==> config.mk <==
export PLATFORM = ihp-sg13g2
export DESIGN_NAME = regfile_port_scheduler_flat
export DESIGN_NICKNAME = d
export VERILOG_FILES = /design/src/rtl/regfile_port_scheduler_if.sv /design/src/rtl/regfile_port_scheduler.sv /design/src/flat_wrapper.sv
export SDC_FILE = /design/constraint.sdc
export NUM_CORES = 1
export LEC_CHECK = 0
export ABC_AREA = 1
export CORE_MARGIN = 35
export CORE_UTILIZATION = 55
export CTS_CLUSTER_SIZE = 4
export DETAILED_ROUTE_END_ITERATION = 12
export DONT_BUFFER_PORTS = 1
export GPL_TIMING_DRIVEN = 0
export PLACE_DENSITY = 0.85
export SKIP_CTS_REPAIR_TIMING = 1
export SYNTH_ARGS = -nofsm -noshare
export SYNTH_HDL_FRONTEND = slang
export SYNTH_SLANG_ARGS = --single-unit
==> constraint.sdc <==
create_clock -name clk -period 1.9 [get_ports clk]
set_input_delay 0.095 -clock clk [delete_from_list [all_inputs] [get_ports clk]]
set_output_delay 0.095 -clock clk [all_outputs]
set_load 0.01 [all_outputs]
==> src/rtl/regfile_port_scheduler_if.sv <==
// Request/grant bundle between the writeback/read requesters and the scheduler,
// plus the register-file facing write port and read-slot indication.
// Requesters drive through the master modport; the scheduler uses the slave modport.
interface regfile_port_scheduler_if;
    // ALU writeback requester
    logic        alu_req;
    logic [4:0]  alu_reg;
    logic [31:0] alu_data;
    logic        alu_gnt;

    // Load writeback requester
    logic        mem_req;
    logic [4:0]  mem_reg;
    logic [31:0] mem_data;
    logic        mem_gnt;

    // Operand-read stage
    logic        rd_req;
    logic        rd_gnt;

    // Register-file write port and read-slot indication
    logic        RegWrite;
    logic [4:0]  WriteRegister;
    logic [31:0] WriteData_reg;
    logic        rd_valid;

    modport master (
        output alu_req, alu_reg, alu_data,
        input  alu_gnt,
        output mem_req, mem_reg, mem_data,
        input  mem_gnt,
        output rd_req,
        input  rd_gnt,
        input  RegWrite, WriteRegister, WriteData_reg, rd_valid
    );

    modport slave (
        input  alu_req, alu_reg, alu_data,
        output alu_gnt,
        input  mem_req, mem_reg, mem_data,
        output mem_gnt,
        input  rd_req,
        output rd_gnt,
        output RegWrite, WriteRegister, WriteData_reg, rd_valid
    );
endinterface

==> src/rtl/regfile_port_scheduler.sv <==
// Shares the register file's single write port and read-update slot among ALU, load and read stage.
// Latency: grant is combinational (0 cycles); write/read slot is issued on the next edge (1 cycle).
// Backpressure: a requester holds req/reg/data until its gnt; reads win after MAX_WR_BURST writes.
module regfile_port_scheduler #(
    parameter int MAX_WR_BURST = 4
) (
    input logic                      clk,
    input logic                      reset,
    regfile_port_scheduler_if.slave  bus
);

    // Counter must be able to hold MAX_WR_BURST itself.
    localparam int              BW      = $clog2(MAX_WR_BURST + 1);
    localparam logic [BW-1:0]   MAX_CNT = BW'(MAX_WR_BURST);

    // Which requester owns the port this cycle.
    typedef enum logic [1:0] {
        GNT_NONE = 2'd0,
        GNT_ALU  = 2'd1,
        GNT_MEM  = 2'd2,
        GNT_RD   = 2'd3
    } gnt_e;

    // Arbitration state: last write winner (0 = ALU, 1 = MEM) and consecutive write count.
    logic           r_rr_last;
    logic [BW-1:0]  r_burst_cnt;

    // Registered register-file interface.
    logic           r_reg_write;
    logic [4:0]     r_write_register;
    logic [31:0]    r_write_data;
    logic           r_rd_valid;

    // Combinational arbitration results.
    gnt_e           w_sel;
    logic           w_any_wr;
    logic           w_burst_full;

    assign w_any_wr     = bus.alu_req | bus.mem_req;
    assign w_burst_full = (r_burst_cnt == MAX_CNT);

    // Pick the owner of this cycle: a pending read pre-empts writes only once the
    // write burst has reached its limit (or when no write is asking), otherwise the
    // single write requester wins, and a write tie goes to whoever did not win last.
    // Nothing is granted while reset is held.
    always_comb begin
        w_sel = GNT_NONE;
        if (reset) begin
            w_sel = GNT_NONE;
        end else if (bus.rd_req && (w_burst_full || !w_any_wr)) begin
            w_sel = GNT_RD;
        end else if (bus.alu_req && !bus.mem_req) begin
            w_sel = GNT_ALU;
        end else if (bus.mem_req && !bus.alu_req) begin
            w_sel = GNT_MEM;
        end else if (bus.alu_req && bus.mem_req) begin
            w_sel = r_rr_last ? GNT_ALU : GNT_MEM;
        end else begin
            w_sel = GNT_NONE;
        end
    end

    assign bus.alu_gnt = (w_sel == GNT_ALU);
    assign bus.mem_gnt = (w_sel == GNT_MEM);
    assign bus.rd_gnt  = (w_sel == GNT_RD);

    // Issue the granted operation to the register file one edge after the grant;
    // address/data keep their last value on non-write cycles.
    always_ff @(posedge clk or posedge reset) begin
        if (reset) begin
            r_reg_write      <= 1'b0;
            r_write_register <= 5'd0;
            r_write_data     <= 32'd0;
            r_rd_valid       <= 1'b0;
        end else begin
            case (w_sel)
                GNT_ALU: begin
                    r_reg_write      <= 1'b1;
                    r_write_register <= bus.alu_reg;
                    r_write_data     <= bus.alu_data;
                    r_rd_valid       <= 1'b0;
                end
                GNT_MEM: begin
                    r_reg_write      <= 1'b1;
                    r_write_register <= bus.mem_reg;
                    r_write_data     <= bus.mem_data;
                    r_rd_valid       <= 1'b0;
                end
                GNT_RD: begin
                    r_reg_write      <= 1'b0;
                    r_rd_valid       <= 1'b1;
                end
                default: begin
                    r_reg_write      <= 1'b0;
                    r_rd_valid       <= 1'b0;
                end
            endcase
        end
    end

    // Remember the last write winner so a tie alternates; reset favours the ALU.
    always_ff @(posedge clk or posedge reset) begin
        if (reset) begin
            r_rr_last <= 1'b1;
        end else if (w_sel == GNT_ALU) begin
            r_rr_last <= 1'b0;
        end else if (w_sel == GNT_MEM) begin
            r_rr_last <= 1'b1;
        end
    end

    // Count back-to-back write grants, saturating, and clear on any non-write cycle.
    always_ff @(posedge clk or posedge reset) begin
        if (reset) begin
            r_burst_cnt <= '0;
        end else if ((w_sel == GNT_ALU) || (w_sel == GNT_MEM)) begin
            if (!w_burst_full) begin
                r_burst_cnt <= r_burst_cnt + 1'b1;
            end
        end else begin
            r_burst_cnt <= '0;
        end
    end

    assign bus.RegWrite      = r_reg_write;
    assign bus.WriteRegister = r_write_register;
    assign bus.WriteData_reg = r_write_data;
    assign bus.rd_valid      = r_rd_valid;

endmodule
==> src/flat_wrapper.sv <==
// flat-port wrapper written by rule: the top's interface ports become plain ports
module regfile_port_scheduler_flat 
#(
    parameter int MAX_WR_BURST = 4
)
  (clk, reset, bus_alu_req, bus_alu_reg, bus_alu_data, bus_alu_gnt, bus_mem_req, bus_mem_reg, bus_mem_data, bus_mem_gnt, bus_rd_req, bus_rd_gnt, bus_RegWrite, bus_WriteRegister, bus_WriteData_reg, bus_rd_valid);
  regfile_port_scheduler_if bus_i ();
  input logic clk;
  input logic reset;
  input wire logic [$bits(bus_i.alu_req)-1:0] bus_alu_req;
  input wire logic [$bits(bus_i.alu_reg)-1:0] bus_alu_reg;
  input wire logic [$bits(bus_i.alu_data)-1:0] bus_alu_data;
  output wire logic [$bits(bus_i.alu_gnt)-1:0] bus_alu_gnt;
  input wire logic [$bits(bus_i.mem_req)-1:0] bus_mem_req;
  input wire logic [$bits(bus_i.mem_reg)-1:0] bus_mem_reg;
  input wire logic [$bits(bus_i.mem_data)-1:0] bus_mem_data;
  output wire logic [$bits(bus_i.mem_gnt)-1:0] bus_mem_gnt;
  input wire logic [$bits(bus_i.rd_req)-1:0] bus_rd_req;
  output wire logic [$bits(bus_i.rd_gnt)-1:0] bus_rd_gnt;
  output wire logic [$bits(bus_i.RegWrite)-1:0] bus_RegWrite;
  output wire logic [$bits(bus_i.WriteRegister)-1:0] bus_WriteRegister;
  output wire logic [$bits(bus_i.WriteData_reg)-1:0] bus_WriteData_reg;
  output wire logic [$bits(bus_i.rd_valid)-1:0] bus_rd_valid;
  assign bus_i.alu_req = bus_alu_req;
  assign bus_i.alu_reg = bus_alu_reg;
  assign bus_i.alu_data = bus_alu_data;
  assign bus_alu_gnt = bus_i.alu_gnt;
  assign bus_i.mem_req = bus_mem_req;
  assign bus_i.mem_reg = bus_mem_reg;
  assign bus_i.mem_data = bus_mem_data;
  assign bus_mem_gnt = bus_i.mem_gnt;
  assign bus_i.rd_req = bus_rd_req;
  assign bus_rd_gnt = bus_i.rd_gnt;
  assign bus_RegWrite = bus_i.RegWrite;
  assign bus_WriteRegister = bus_i.WriteRegister;
  assign bus_WriteData_reg = bus_i.WriteData_reg;
  assign bus_rd_valid = bus_i.rd_valid;
  regfile_port_scheduler #(.MAX_WR_BURST(MAX_WR_BURST)) u_core (.clk(clk), .reset(reset), .bus(bus_i));
endmodule
---- After elaboration in Yosys (flattened, before gate mapping) ----
Cells that the tools add are included.
word-level totals
  word-level logic and storage cells ...... 38
  bits in registers ....................... 43
  output and inout port bits .............. 42
operators by class
  reduce and logical (&&, ||, !) cells .... 11
  $add $sub $neg .......................... 1
  bitwise operators ....................... 1
  mux-type cells .......................... 14
  equality and inequality tests ........... 5
operators by type and width
  operator                                                               count
  32-bit one-hot mux with 2 select lines                                 1
  2-bit two-way mux                                                      6
  5-bit one-hot mux with 2 select lines                                  1
  3-bit two-way mux                                                      2
  2-bit equality test, second input constant                             2
  1-bit logical AND                                                      4
  1-bit two-way mux                                                      4
  3-bit by 1-bit adder with 3-bit output, second input constant          1
  3-bit equality test, second input constant                             1
  1-bit zero test                                                        3
  2-bit by 1-bit equality test with 1-bit output, second input constant  1
  1-bit logical OR                                                       2
  2-bit != test, second input constant                                   1
  2-bit nonzero test                                                     1
  2-bit OR reduction                                                     1
  1-bit OR                                                               1

---- Logic depth before layout (Yosys ltp) ----
  word-level depth ........................ 9
  mapped depth ............................ 11
  gate-level depth less buffers ........... 9

---- Worst setup path after synthesis ----
Ideal clock, no wire load.
  path kind ............................... input -> register
  start point ............................. input reset
  end point ............................... register u_core.r_write_data[20], in the netlist u_core.bus.WriteData_reg[20]
  setup slack ............................. 0.314 ns
  arrival time ............................ 1.468 ns
  stages on the path ...................... 9
  library setup time ...................... 0.117 ns
  path through ............................ inv_1 -> nand2_1 -> nor2_1 -> buf_2 -> buf_4 -> nand3_1 -> nand2_1 -> nand2_1 -> nand2_1
between the ends
  longest elaborated chain between the ends .. 3
  elaborated cells between the ends (all ways) .. 5
ends and longest elaborated chain
  element                                                                                line                          text
  start, declared                                                                        flat_wrapper.sv:9             input logic reset;
  2-bit two-way mux *                                                                    regfile_port_scheduler.sv:48  if (reset) begin
  2-bit equality test or 2-bit by 1-bit equality test with 1-bit output (tied branches)  regfile_port_scheduler.sv:76  case (w_sel)
  32-bit one-hot mux with 2 select lines or 2-bit nonzero test (tied branches)           n/a
  end signal, assigned                                                                   regfile_port_scheduler.sv:80  r_write_data <= bus.alu_data;
  end signal, assigned                                                                   regfile_port_scheduler.sv:86  r_write_data <= bus.mem_data;
  end, declared                                                                          regfile_port_scheduler.sv:31  logic [31:0] r_write_data;
Every way passes the cells marked *; elsewhere a longest branch is shown, timed or not.
A chain may end at the register's enable or synchronous reset.

---- Worst setup path after layout ----
  start point ............................. input reset
  end point ............................... register u_core.r_write_data[28], in the netlist u_core.bus.WriteData_reg[28]
The elaborated chain is that of the path after synthesis.

==> out/qor.yml <==
status: "completed"
crit_required_ps: 2010
timing.final.setup_violations: 0
yosysMostFrequentCell: "sg13g2_nand2_1"
clkSlewWorstSetupHoldPaths_ps: 50
cts-root-to-sink-buffers: 2
power.share.clock_pct: 16.8
crit_path_cell_trace: "inv_1 > buf_1 > buf_1 > nand2_1 > nor2_1 > buf_2 > buf_1 > buf_4 > buf_1 > nand3_1 > nand2_1 > nand2_1 > nand2_1"
multiInputGateArea_um2: 1850
vias_in_the_first_global_route: 2016
cts.root.buffer_cell: "sg13g2_buf_4"
synth.mux.area_fraction_pct: 0
synth_top_cells_by_count: "sg13g2_nand2_1, sg13g2_dfrbpq_1, sg13g2_nand3_1"
finalNetCount: 430
area.growth.synth_to_final_pct: 8.82
min_period_ps: 1480
dieHeight_um: 157
track_usage_pct: 6.29
worst_endpoint_data_arrival_time_ps: 1590
core_um2: 7220
max_freq_mhz: 676
drt_iter0_markers: 123
synthTopCellsByArea: "sg13g2_dfrbpq_1, sg13g2_nand2_1, sg13g2_nand3_1, sg13g2_buf_2, sg13g2_buf_4"
floorplan.tapcells: 0
netSwitchingPower_uw: 506
postSynthCellCount: 312
worst_slew_margin_rel_pct: 90.9
swShare_pct: 22.2
via_count_normalized_by_instance_count: 5.66
avgSynthCellArea_um2: 13.5
sequential_cell_area_um2: 2110
place.detailed.hpwl_mm: 10.1
critPathMaxStageDelay_ps: 210
fp.dieW_um: 157
unrepaired_setup_endpoints_after_global_routing: "no"
floorplan.die_area_um2: 24800
synth_area_um2: 4200
floorplan.rows: 22
internal_pwr_total_uw: 1770
yosysUniqueCellTypes: 15
register_bit_count_reported_by_yosys: 43
globalRoute.totalOverflow: 0
share_seq_of_total_power_pct: 70.7
numPlacedInstances: 339
grt_max_degree: 9
slew_violations: 0
cts_buffers: 9
drt_pass1_iterations: 4
insertion_delay_ps: 230
timing.critical_path.from_type: "primary input"
comb_power_share_pct: 12.5
via_count: 2002
type_of_element_capturing_the_critical_path: "flop"
antenna_left: 0
largest_register_ff_count: 32
fanout_violations: 0
drt_drc_violations_left: 0
initial_core_utilization_pct: 58.1
dr_wl_metal3_mm: 4.89
ioPinCount: 121
max_cap_violations: 0
synth_compound_area_share_pct: 0.519
fin_hold_ws_ps: 36.1
number_of_antenna_violations_at_the_first_check_in_global_routing: 0
final_cell_count_no_fill: 354
postSynthNetCount: 391
tritoncts_clock_tree: "done"
ys_dominant_reg_cell: "sg13g2_dfrbpq_1"
filler_cell_count: 400
drt-wirelength-per-cell_um: 32.5
layout-drive-gt1-share_pct: 7.34
synthXorXnorAreaFrac_pct: 0.346
timing_worst_setup_path_type: "primary input to flop"
timing_hold_violations_final: 0
leakagePower_uw: 0.183
synth-seq-area-share_pct: 50.2
port-buffer-count: 0
worst-path-max-fanout: 8
synth_simple_gate_area_share_pct: 43.2
cts_sinks: 43
worst-slew-pin-transition_ps: 229
dominant_combinational_cell_family_by_area_after_synthesis: "simple AND/OR/NAND/NOR gates"
yosysWarningCount: 1
gp_congestion: 0.545
critPathTopFamily: "buffers and inverters"
detailroute.wirelength.metal4_um: 271
worstHoldPathType: "primary input to flop"
synth_area_leader_cell: "sg13g2_dfrbpq_1"
worst_ir_drop_vdd_uv: 11200
pwr_dens_nw_per_um2: 498
wirelength_mm: 11.5
worst_clock_skew_ps: 7.03
antenna_fix_cells: 0
post-route-period-util_pct: 77.8
grt_pass1_wl_mm: 16.3
synth.top_cell.area_share_pct: 50.2
wl_metal2_mm: 6.34
cts_max_level: 3
critical_path.n_buffers_inverters: 7
fin_tns_setup_ps: 0
critPathSlowestCell: "sg13g2_buf_1"
## power by group through the flow
stage	logic (µW)	registers, µW	clock network, µW
final	285	1610	382
after global routing	332	1630	429
after CTS	287	1630	390
after detailed placement	289	1640	0
after global placement	255	1640	0
after floorplan	214	1570	0
## cells in the final DEF (no fill, tap or decap)
master	instances
sg13g2_nor3_1	2
sg13g2_nor2_2	1
sg13g2_buf_4	14
sg13g2_nand3_1	37
sg13g2_inv_1	13
sg13g2_buf_2	8
sg13g2_a21o_1	1
sg13g2_nor2_1	3
sg13g2_dfrbpq_1	43
sg13g2_dlygate4sd3_1	1
sg13g2_a21oi_1	1
sg13g2_nand2_2	3
sg13g2_buf_1	34
sg13g2_nand2_1	191
sg13g2_and2_1	1
sg13g2_xor2_1	1
## per-stage QoR
stage	util, %	power, µW	worst slack, ps	area (µm²)
after floorplan	-	1790	314	4200
after global placement	58.1	1890	-42.9	4200
after detailed placement	60.8	1930	147	4390
after CTS	63.0	2300	380	4550
after global routing	63.2	2400	252	4570
final	63.2	2270	421	4570
## path summary, 6_finish.rpt
path,slack (ps),start,to,depth (start not counted)
max,420,reset,u_core.bus.WriteData_reg[28],13
min,40,bus_alu_data[4],u_core.bus.WriteData_reg[4],4
max reg2reg,470,u_core.r_burst_cnt[0],u_core.bus.WriteData_reg[24],13
min reg2reg,290,u_core.r_burst_cnt[0],u_core.r_burst_cnt[0],1
max in group asynchronous,1370,reset,u_core.bus.WriteData_reg[19],3
min in group asynchronous,190,reset,u_core.bus.WriteData_reg[31],2
## worst register-to-register path: stages, from the launching register on
cell and delay (ps):
sg13g2_dfrbpq_1 200, sg13g2_nor2_2 70, sg13g2_nand2_1 70, sg13g2_nand2_1 50, sg13g2_nand2_2 70, sg13g2_nand2_2 70
sg13g2_buf_4 110, sg13g2_buf_1 160, sg13g2_buf_2 130, sg13g2_buf_1 160, sg13g2_nand2_1 80, sg13g2_nand2_1 50
sg13g2_nand2_1 60, sg13g2_nand2_1 40
## cell families after synthesis
logic type,count (synthesis)
XOR/XNOR,1
buffers and inverters,28
AO/OA/AOI/OAI,2
flip-flops,43
AND/OR/NAND/NOR,238
## metal layers
layer	vias up	share of wire, %	track usage [%]
Metal3	46	42	9.34
Metal4	0	2.4	0
Metal2	883	55	16.6
Metal1	1073	-	-
Metal5	-	0	0
## area by class of cell
| cell class | instances | area share [%] |
|---|---|---|
| Sequential cell | 43 | 46.1 |
| Inverter | 8 | 0.954 |
| Timing Repair Buffer | 28 | 4.65 |
| Multi-Input combinational cell | 241 | 40.5 |
| Clock inverter | 5 | 0.596 |
| Buffer | 20 | 4.29 |
| Clock buffer | 9 | 2.86 |
(Power assumes the default switching activity.)
